===== config.mk =====
export PLATFORM = asap7
export DESIGN_NAME = eth_pcs_rx_block_sync_flat
export DESIGN_NICKNAME = d
export VERILOG_FILES = /design/src/rtl/eth_pcs_rx_block_sync_if.sv /design/src/rtl/eth_pcs_rx_block_sync.sv /design/src/flat_wrapper.sv
export SDC_FILE = /design/constraint.sdc
export NUM_CORES = 1
export LEC_CHECK = 0
export ABC_AREA = 1
export BUFFER_PORTS_ARGS = -buffer_cell BUFx2_ASAP7_75t_R
export CAP_MARGIN = 15
export CORE_ASPECT_RATIO = 1.75
export CORE_MARGIN = 0.75
export CORE_UTILIZATION = 35
export CORNER = WC
export DETAILED_ROUTE_END_ITERATION = 10
export PLACE_DENSITY = 0.62
export SYNTH_ARGS = -nofsm -noshare
export SYNTH_HDL_FRONTEND = slang
export SYNTH_SLANG_ARGS = --single-unit

===== constraint.sdc =====
# times in ps, capacitances in fF
create_clock -name i_clk -period 630 [get_ports i_clk]
set_clock_uncertainty 5 [all_clocks]
set_input_delay 189 -clock i_clk [delete_from_list [all_inputs] [get_ports i_clk]]
set_output_delay 189 -clock i_clk [all_outputs]
set_load 3 [all_outputs]

===== src/rtl/eth_pcs_rx_block_sync_if.sv =====
// eth_pcs_rx_block_sync_if: header stream from the RX gearbox plus lock/BER status
// towards the descrambler/decoder and management.
interface eth_pcs_rx_block_sync_if #(
    parameter int W_SYNC    = 2,
    parameter int W_ERR_CNT = 8
);
    logic                 i_clk_en;
    logic                 i_hdr_valid;
    logic [W_SYNC-1:0]    i_hdr;
    logic                 i_clr_cnt;
    logic                 o_slip;
    logic                 o_block_lock;
    logic                 o_hi_ber;
    logic                 o_rx_ok;
    logic [W_ERR_CNT-1:0] o_err_cnt;
    modport master (
        output i_clk_en, i_hdr_valid, i_hdr, i_clr_cnt,
        input  o_slip, o_block_lock, o_hi_ber, o_rx_ok, o_err_cnt
    );
    modport slave (
        input  i_clk_en, i_hdr_valid, i_hdr, i_clr_cnt,
        output o_slip, o_block_lock, o_hi_ber, o_rx_ok, o_err_cnt
    );
endinterface


===== src/rtl/eth_pcs_rx_block_sync.sv =====
// eth_pcs_rx_block_sync: 10GBASE-R sync-header block lock, bit-slip request,
// high-BER monitor and saturating invalid-header counter.
module eth_pcs_rx_block_sync #(
    parameter int LOCK_CNT   = 64,
    parameter int BAD_SH_MAX = 16,
    parameter int SLIP_WAIT  = 4,
    parameter int BER_TIMER  = 19531,
    parameter int BER_THRESH = 16,
    parameter int W_ERR_CNT  = 8
) (
    input logic                    i_clk,
    input logic                    i_reset,
    eth_pcs_rx_block_sync_if.slave pcs
);
    localparam int SW = $clog2(LOCK_CNT + 1);
    localparam int BW = $clog2(BAD_SH_MAX + 1);
    localparam int WW = $clog2(SLIP_WAIT + 1);
    localparam int TW = $clog2(BER_TIMER + 1);
    localparam int CW = $clog2(BER_THRESH + 1);
    localparam logic [SW-1:0] SH_LAST   = SW'(LOCK_CNT);
    localparam logic [BW-1:0] BAD_LAST  = BW'(BAD_SH_MAX);
    localparam logic [WW-1:0] WAIT_LAST = WW'(SLIP_WAIT);
    localparam logic [TW-1:0] T_LAST    = TW'(BER_TIMER - 1);
    localparam logic [CW-1:0] C_MAX     = CW'(BER_THRESH);

    typedef enum logic [1:0] {S_HUNT, S_LOCKED, S_SLIP_WAIT} state_t;

    state_t               state_q, state_d;
    logic [SW-1:0]        sh_cnt_q, sh_cnt_d;
    logic [BW-1:0]        bad_cnt_q, bad_cnt_d;
    logic [WW-1:0]        wait_cnt_q, wait_cnt_d;
    logic [TW-1:0]        ber_timer_q, ber_timer_d;
    logic [CW-1:0]        ber_cnt_q, ber_cnt_d;
    logic [W_ERR_CNT-1:0] err_cnt_q, err_cnt_d;
    logic                 slip_q, slip_d, lock_q, lock_d, hi_ber_q, hi_ber_d, rx_ok_q, rx_ok_d;

    logic          hdr_q, hdr_bad, ber_wrap, ber_hit;
    logic [SW-1:0] sh_inc;
    logic [BW-1:0] bad_inc;
    logic [WW-1:0] wait_inc;

    assign hdr_q    = pcs.i_clk_en & pcs.i_hdr_valid;
    assign hdr_bad  = hdr_q & ~^pcs.i_hdr;
    assign sh_inc   = sh_cnt_q + 1'b1;
    assign bad_inc  = bad_cnt_q + BW'(hdr_bad);
    assign wait_inc = wait_cnt_q + 1'b1;
    assign ber_wrap = pcs.i_clk_en & (ber_timer_q == T_LAST);
    assign ber_hit  = hdr_bad & lock_q;

    always_comb begin
        state_d    = state_q;
        sh_cnt_d   = sh_cnt_q;
        bad_cnt_d  = bad_cnt_q;
        wait_cnt_d = wait_cnt_q;
        lock_d     = lock_q;
        slip_d     = 1'b0;
        if (hdr_q) begin
            case (state_q)
                S_HUNT: begin
                    if (hdr_bad) begin
                        slip_d   = 1'b1;
                        sh_cnt_d = '0;
                        state_d  = S_SLIP_WAIT;
                    end else if (sh_inc == SH_LAST) begin
                        lock_d   = 1'b1;
                        sh_cnt_d = '0;
                        state_d  = S_LOCKED;
                    end else begin
                        sh_cnt_d = sh_inc;
                    end
                end
                // loss of lock is tested first so it wins over a same-cycle window end
                S_LOCKED: begin
                    sh_cnt_d  = (bad_inc == BAD_LAST || sh_inc == SH_LAST) ? '0 : sh_inc;
                    bad_cnt_d = (bad_inc == BAD_LAST || sh_inc == SH_LAST) ? '0 : bad_inc;
                    if (bad_inc == BAD_LAST) begin
                        lock_d  = 1'b0;
                        slip_d  = 1'b1;
                        state_d = S_SLIP_WAIT;
                    end
                end
                default: begin
                    wait_cnt_d = (wait_inc == WAIT_LAST) ? '0 : wait_inc;
                    state_d    = (wait_inc == WAIT_LAST) ? S_HUNT : S_SLIP_WAIT;
                end
            endcase
        end
    end

    // errors on the wrap cycle itself open the next BER window
    always_comb begin
        ber_timer_d = !pcs.i_clk_en ? ber_timer_q : ber_wrap ? '0 : ber_timer_q + 1'b1;
        ber_cnt_d   = ber_wrap ? CW'(ber_hit) :
                      (ber_hit && ber_cnt_q != C_MAX) ? ber_cnt_q + 1'b1 : ber_cnt_q;
        hi_ber_d    = ber_wrap ? (ber_cnt_q == C_MAX) : (hi_ber_q || ber_cnt_d == C_MAX);
        err_cnt_d   = (pcs.i_clk_en && pcs.i_clr_cnt) ? '0 :
                      (hdr_bad && !(&err_cnt_q)) ? err_cnt_q + 1'b1 : err_cnt_q;
        rx_ok_d     = lock_d & ~hi_ber_d;
    end

    always_ff @(posedge i_clk or posedge i_reset) begin
        if (i_reset) begin
            state_q     <= S_HUNT;
            sh_cnt_q    <= '0;
            bad_cnt_q   <= '0;
            wait_cnt_q  <= '0;
            ber_timer_q <= '0;
            ber_cnt_q   <= '0;
            err_cnt_q   <= '0;
            slip_q      <= 1'b0;
            lock_q      <= 1'b0;
            hi_ber_q    <= 1'b0;
            rx_ok_q     <= 1'b0;
        end else begin
            state_q     <= state_d;
            sh_cnt_q    <= sh_cnt_d;
            bad_cnt_q   <= bad_cnt_d;
            wait_cnt_q  <= wait_cnt_d;
            ber_timer_q <= ber_timer_d;
            ber_cnt_q   <= ber_cnt_d;
            err_cnt_q   <= err_cnt_d;
            slip_q      <= slip_d;
            lock_q      <= lock_d;
            hi_ber_q    <= hi_ber_d;
            rx_ok_q     <= rx_ok_d;
        end
    end

    assign pcs.o_slip       = slip_q;
    assign pcs.o_block_lock = lock_q;
    assign pcs.o_hi_ber     = hi_ber_q;
    assign pcs.o_rx_ok      = rx_ok_q;
    assign pcs.o_err_cnt    = err_cnt_q;
endmodule


===== src/flat_wrapper.sv =====
// flat-port wrapper written by rule: the top's interface ports become plain ports
module eth_pcs_rx_block_sync_flat 
#(
    parameter int LOCK_CNT   = 64,
    parameter int BAD_SH_MAX = 16,
    parameter int SLIP_WAIT  = 4,
    parameter int BER_TIMER  = 19531,
    parameter int BER_THRESH = 16,
    parameter int W_ERR_CNT  = 8
)
  (i_clk, i_reset, pcs_i_clk_en, pcs_i_hdr_valid, pcs_i_hdr, pcs_i_clr_cnt, pcs_o_slip, pcs_o_block_lock, pcs_o_hi_ber, pcs_o_rx_ok, pcs_o_err_cnt);
  eth_pcs_rx_block_sync_if #(.W_SYNC(2), .W_ERR_CNT(W_ERR_CNT)) pcs_i ();
  input logic i_clk;
  input logic i_reset;
  input wire logic [$bits(pcs_i.i_clk_en)-1:0] pcs_i_clk_en;
  input wire logic [$bits(pcs_i.i_hdr_valid)-1:0] pcs_i_hdr_valid;
  input wire logic [$bits(pcs_i.i_hdr)-1:0] pcs_i_hdr;
  input wire logic [$bits(pcs_i.i_clr_cnt)-1:0] pcs_i_clr_cnt;
  output wire logic [$bits(pcs_i.o_slip)-1:0] pcs_o_slip;
  output wire logic [$bits(pcs_i.o_block_lock)-1:0] pcs_o_block_lock;
  output wire logic [$bits(pcs_i.o_hi_ber)-1:0] pcs_o_hi_ber;
  output wire logic [$bits(pcs_i.o_rx_ok)-1:0] pcs_o_rx_ok;
  output wire logic [$bits(pcs_i.o_err_cnt)-1:0] pcs_o_err_cnt;
  assign pcs_i.i_clk_en = pcs_i_clk_en;
  assign pcs_i.i_hdr_valid = pcs_i_hdr_valid;
  assign pcs_i.i_hdr = pcs_i_hdr;
  assign pcs_i.i_clr_cnt = pcs_i_clr_cnt;
  assign pcs_o_slip = pcs_i.o_slip;
  assign pcs_o_block_lock = pcs_i.o_block_lock;
  assign pcs_o_hi_ber = pcs_i.o_hi_ber;
  assign pcs_o_rx_ok = pcs_i.o_rx_ok;
  assign pcs_o_err_cnt = pcs_i.o_err_cnt;
  eth_pcs_rx_block_sync #(.LOCK_CNT(LOCK_CNT), .BAD_SH_MAX(BAD_SH_MAX), .SLIP_WAIT(SLIP_WAIT), .BER_TIMER(BER_TIMER), .BER_THRESH(BER_THRESH), .W_ERR_CNT(W_ERR_CNT)) u_core (.i_clk(i_clk), .i_reset(i_reset), .pcs(pcs_i));
endmodule

## Yosys cells after proc, flatten, opt, wreduce, memory -nomap -nowiden

Index checks and enable logic that the tools add are counted.
Widths: inputs -> output; s select.

- Equal/unequal tests: 10
- Add/sub/neg operators: 6
- Reductions and logical operators: 16
- Bitwise logic cells: 7
- Mux-type cells: 26

Operators by type and width:

| operator | number |
|---|---|
| $mux 7 | 3 |
| $mux 8 | 2 |
| $add 15x1->15 const B | 1 |
| $eq 15x15->1 const B | 1 |
| $eq 5x5->1 const B | 3 |
| $mux 15 | 1 |
| $mux 5 | 3 |
| $pmux 7 s2 | 1 |
| $add 8x1->8 const B | 1 |
| $mux 1 | 8 |
| $mux 2 | 4 |
| $reduce_and 8->1 | 1 |
| $add 7x1->7 const B | 1 |
| $eq 7x7->1 const B | 1 |
| $reduce_and 2->1 | 3 |
| $add 5x1->5 | 1 |
| $add 5x1->5 const B | 1 |
| $and 1x1->1 | 5 |
| $ne 5x5->1 const B | 1 |
| $pmux 1 s2 | 2 |
| $pmux 2 s2 | 1 |
| $reduce_bool 2->1 | 2 |
| $add 3x1->3 const B | 1 |
| $eq 3x3->1 const B | 1 |
| 12 further kinds | 16 |

- Logic and storage cells: 76
- Flip-flop bits (word level): 49

## Depth between registers and ports, before layout

- Depth in word-level cells: 11
- Mapped depth: 11

## Least setup slack after synthesis

OpenSTA, ideal clock, no wires.

- Kind: input -> register
- Start point: input port pcs_i_clk_en
- End point: register u_core.rx_ok_q, in the netlist u_core.pcs.o_rx_ok
- Stages: 11
- Arrival: 518.2 ps
- Slack: 71.1 ps
- Setup time: 35.7 ps
- Path through: NAND2x2 INVx4 OAI21x1 NOR2x2 NAND3x1 INVx1 NAND2x1 NAND2x1 NAND3x1 OAI21x1 NOR2x2

- Cells in the longest elaborated chain, start to end: 11
- Elaborated cells between the ends (all ways): 18
- Those cells by class: add/sub: 1; eq/ne: 2; mux: 7; bitwise: 6; reduce/logical: 2

Ends and longest elaborated chain:

| element | RTL line | text |
|---|---|---|
| start: declaration | flat_wrapper.sv:15 | `input wire logic [$bits(pcs_i.i_clk_en)-1:0] pcs_i_clk_en;` |
| $and 1x1->1 | eth_pcs_rx_block_sync.sv:42 | `assign hdr_q = pcs.i_clk_en & pcs.i_hdr_valid;` |
| $and 1x1->1 | eth_pcs_rx_block_sync.sv:43 | `assign hdr_bad = hdr_q & ~^pcs.i_hdr;` |
| $and 1x1->1 | eth_pcs_rx_block_sync.sv:48 | `assign ber_hit = hdr_bad & lock_q;` |
| $logic_and 1x1->1 | eth_pcs_rx_block_sync.sv:94 | `(ber_hit && ber_cnt_q != C_MAX) ? ber_cnt_q + 1'b1 : ber_cnt_q;` |
| $mux 5 | eth_pcs_rx_block_sync.sv:94 |  |
| $mux 5 | eth_pcs_rx_block_sync.sv:93 | `ber_cnt_d = ber_wrap ? CW'(ber_hit) :` |
| $eq 5x5->1 | eth_pcs_rx_block_sync.sv:95 | `hi_ber_d = ber_wrap ? (ber_cnt_q == C_MAX) : (hi_ber_q \|\| ber_cnt_d == C_MAX);` |
| $logic_or 1x1->1 | eth_pcs_rx_block_sync.sv:95 |  |
| $mux 1 (*) | eth_pcs_rx_block_sync.sv:95 |  |
| named net u_core.hi_ber_d | eth_pcs_rx_block_sync.sv:35 | `logic slip_q, slip_d, lock_q, lock_d, hi_ber_q, hi_ber_d, rx_ok_q, rx_ok_d;` |
| $not 1->1 (*) | eth_pcs_rx_block_sync.sv:98 | `rx_ok_d = lock_d & ~hi_ber_d;` |
| $and 1x1->1 (*) | eth_pcs_rx_block_sync.sv:98 |  |
| named net u_core.rx_ok_d | eth_pcs_rx_block_sync.sv:35 |  |
| end signal: assignment | eth_pcs_rx_block_sync.sv:125 | `rx_ok_q <= rx_ok_d;` |
| end: declaration | eth_pcs_rx_block_sync.sv:35 |  |

The timed path passes the listed nets; every way through them passes the cells marked *.
A chain may end at the register's enable or synchronous reset.

## Worst setup path after layout

Ends and elaborated chain as after synthesis.

==> results.py <==
metrics = {
    "routing": {
        "drtIter0Drc": 53,
        "routedWlPerCell_um": 1.44,
        "vias": 2840,
        "postRouteAntennaNets": 0,
        "drt_wl_total_um": 755,
        "wl_m4_um": 40,
        "drc": 0,
        "dr.pass1.iters": 3,
        "wl_m2_um": 262,
        "vias_per_cell": 5.43,
        "m3_length_um": 437,
    },
    "critical_path": {
        "crit_path_end_kind": "register",
        "cp.required_ps": 678,
        "path_class": "in2reg",
        "crit-reg2reg-launch": "u_core.ber_timer_q[0]$_DFFE_PP0P_",
        "crit_path_end": "u_core.pcs.o_rx_ok$_DFF_PP0_",
        "ff2ff_setup_slack_ps": 134,
        "critPathLaunchType": "input pin",
        "worst-path-max-fanout": 7,
        "setup.worst_path.start": "pcs_i_clk_en",
        "arrival_ps": 570,
        "worstRegToRegCells": 9,
        "timing.rr.end": "u_core.ber_timer_q[11]$_DFFE_PP0P_",
    },
    "sta": {
        "slew_headroom_pct": 39.3,
        "hold_viol_final": 0,
        "holdWs_ps": 78.1,
        "maxSlewViolCount": 0,
        "finalSetupViolations": 0,
        "fin_setup_tns_ps": 0,
        "layout_min_cycle_time_ps": 522,
        "grt_setup_unrepaired": "false",
        "worst_slew_pin_slew_ps": 194,
        "timing.final.crit_share_pct": 82.9,
        "max_freq_mhz": 1920,
    },
    "cts": {
        "tritoncts": "done",
        "cts_setup_buffers": 0,
        "insertion_delay_ps": 84,
        "clock-sinks": 49,
        "post_cts_resized": 0,
        "path_clk_slew_ps": 39,
        "cts-buffers-inserted": 5,
        "clock_path_buffers": 2,
        "htreeDepth": 2,
        "holdBufCountCts": 0,
        "root_buffer": "BUFx4",
    },
    "global_route": {
        "grt_pass1_wl_mm": 1.25,
        "grt_max_degree": 43,
        "grt_overflow": 0,
        "grt_pass1_vias": 2769,
        "grt_usage_pct": 5.99,
    },
    "finish": {
        "nets": 420,
        "drive_gt1_share_pct": 19.6,
        "areaGrowthSynthToFinish_pct": 17.4,
        "layout_common_cells": "INVx1, DFFASRHQNx1, TIEHIx1, NAND2x1, NOR2x1",
        "fill_cells": 689,
        "n_antenna_cell": 0,
        "final_common_cell": "INVx1",
    },
    "floorplan": {
        "start_util_pct": 35.4,
        "die_height_um": 16.4,
        "fp.dieW_um": 10.0,
        "io_pins": 19,
        "dieArea_um2": 165,
        "fp-row-count": 55,
        "core_area_um2": 126,
    },
    "hold_path": {
        "min_path_type": "reg2reg",
        "whs_path_depth": 1,
    },
    "synth": {
        "avgSynthCellArea_um2": 0.133,
        "syn_area_um2": 44.6,
        "ys_seq_elements": 49,
        "syn_inst": 335,
        "ys_warn_count": 1,
        "ys_seq_area_share_pct": 41.6,
        "yosys.cell_types.count": 30,
    },
    "pwr": {
        "vdd_drop_max_mv": 1.08,
        "powerDensity_nw_per_um2": 4270,
        "leakagePower_nw": 490,
    },
    "outcome": {
        "status": "complete, no violations",
    },
    "placement": {
        "hpwlAfterDp_um": 605,
        "gp_congestion": 0.561,
        "port_buffers": 18,
    },
    "flow_run": {
        "maxCapViolations": 0,
    },
}
## per-layer routing
layer  vias to the layer above  track usage, %  share of wire, %
M7                           -               0                 0
M6                           0               0                 0
M5                           0            1.67               1.9
M4                          11            1.60               5.3
M3                          70            14.2                58
M2                        1616            11.3                35
M1                        1143               -                 -
## cell usage after synthesis, drive strengths merged
library cell,count,area share [%]
OR3,5,0.98
AOI22,1,0.33
AO21,17,3.3
AO32,1,0.26
AO22,1,0.29
AND5,1,0.26
AND4,2,0.46
INV,69,6.9
BUF,1,0.16
XOR2,20,7.2
OAI21,16,4.2
OA21,4,0.91
OR2,1,0.20
OR4,1,0.23
AND2,17,3.3
TIEHI,1,0.098
AND3,14,2.7
NAND2,45,9.0
AOI21,12,3.1
DFFASRHQN,49,42
OAI22,1,0.33
NOR3,3,1.1
NOR2,40,8.2
NAND3,9,3.2
XNOR2,1,0.36
AOI211,3,1.2
## area by class of cell
cell class | instances | area, um^2 | share of cell area, %
clock buffer | 7 | 0.758 | 1.45
inverter | 69 | 3.11 | 5.93
multi-input combinational | 215 | 22.8 | 43.6
sequential | 49 | 18.6 | 35.4
tap | 110 | 3.21 | 6.12
tie | 49 | 2.14 | 4.09
timing repair buffer | 24 | 1.76 | 3.37
## where the power goes
group	total [W]	internal [W]	switching (W)
Sequential	0.0000973	0.0000786	0.0000186
Combinational	0.0000881	0.0000396	0.0000481
Clock	0.0000383	0.0000166	0.0000217
Total	0.000224	0.000135	0.0000883
## through the flow
step | cell area [um^2] | setup WS, ps | total power (W) | instances | utilization (%)
2_1_floorplan | 46.7 | 71.1 | 0.000176 | 383 | -
3_3_place_gp | 51.6 | 17.5 | 0.000187 | 516 | 41.0
3_5_place_dp | 51.6 | 18.8 | 0.000187 | 516 | 41.0
4_1_cts | 52.4 | 109 | 0.000226 | 523 | 41.6
5_1_grt | 52.4 | 91.7 | 0.000233 | 523 | 41.6
6_report | 52.4 | 108 | 0.000224 | 523 | 41.6
## kinds of logic (layout without fill, tap and decap cells)
| kind of cell | Yosys count | in the layout | synth area share [%] |
|---|---|---|---|
| XOR/XNOR | 21 | 21 | 7.55 |
| other | 1 | 49 | 0.0980 |
| flip-flops | 49 | 49 | 41.6 |
| buffers and inverters | 70 | 100 | 7.09 |
| AO/OA/AOI/OAI | 56 | 56 | 13.9 |
| AND/OR/NAND/NOR | 138 | 138 | 29.7 |
## worst max-delay path: stages
cell and delay [ps]:
BUFx2 31, BUFx2 43, INVx1 39, NOR2x1 29
NAND2x1 22, NOR2x1 28, AND2x2 41, INVx1 36
NAND3x1 30, NAND3x1 32, OAI21x1 28, NOR2x2 18
## state kept, by name (all words and copies together), names as in the netlist
register and cells:
u_core.state_q 2, u_core.pcs.o_slip 1, u_core.pcs.o_block_lock 1, u_core.pcs.o_err_cnt 8, u_core.pcs.o_rx_ok 1, u_core.sh_cnt_q 7, u_core.bad_cnt_q 5, u_core.ber_cnt_q 5
u_core.pcs.o_hi_ber 1, u_core.wait_cnt_q 3, u_core.ber_timer_q 15
## worst min-delay path by stage
| stage | from | to | slack, ps |
|---|---|---|---|
| after floorplan | u_core.pcs.o_err_cnt[2]$_DFFE_PP0P_ | u_core.pcs.o_err_cnt[2]$_DFFE_PP0P_ | 76 |
| after detailed placement | u_core.pcs.o_err_cnt[6]$_DFFE_PP0P_ | u_core.pcs.o_err_cnt[6]$_DFFE_PP0P_ | 80 |
| final | u_core.pcs.o_err_cnt[5]$_DFFE_PP0P_ | u_core.pcs.o_err_cnt[5]$_DFFE_PP0P_ | 78 |
| after global routing | u_core.pcs.o_err_cnt[6]$_DFFE_PP0P_ | u_core.pcs.o_err_cnt[6]$_DFFE_PP0P_ | 83 |
| after CTS | u_core.pcs.o_err_cnt[6]$_DFFE_PP0P_ | u_core.pcs.o_err_cnt[6]$_DFFE_PP0P_ | 79 |
| after global placement | u_core.pcs.o_err_cnt[6]$_DFFE_PP0P_ | u_core.pcs.o_err_cnt[6]$_DFFE_PP0P_ | 78 |
No activity file was read; power rests on OpenSTA's default activity.
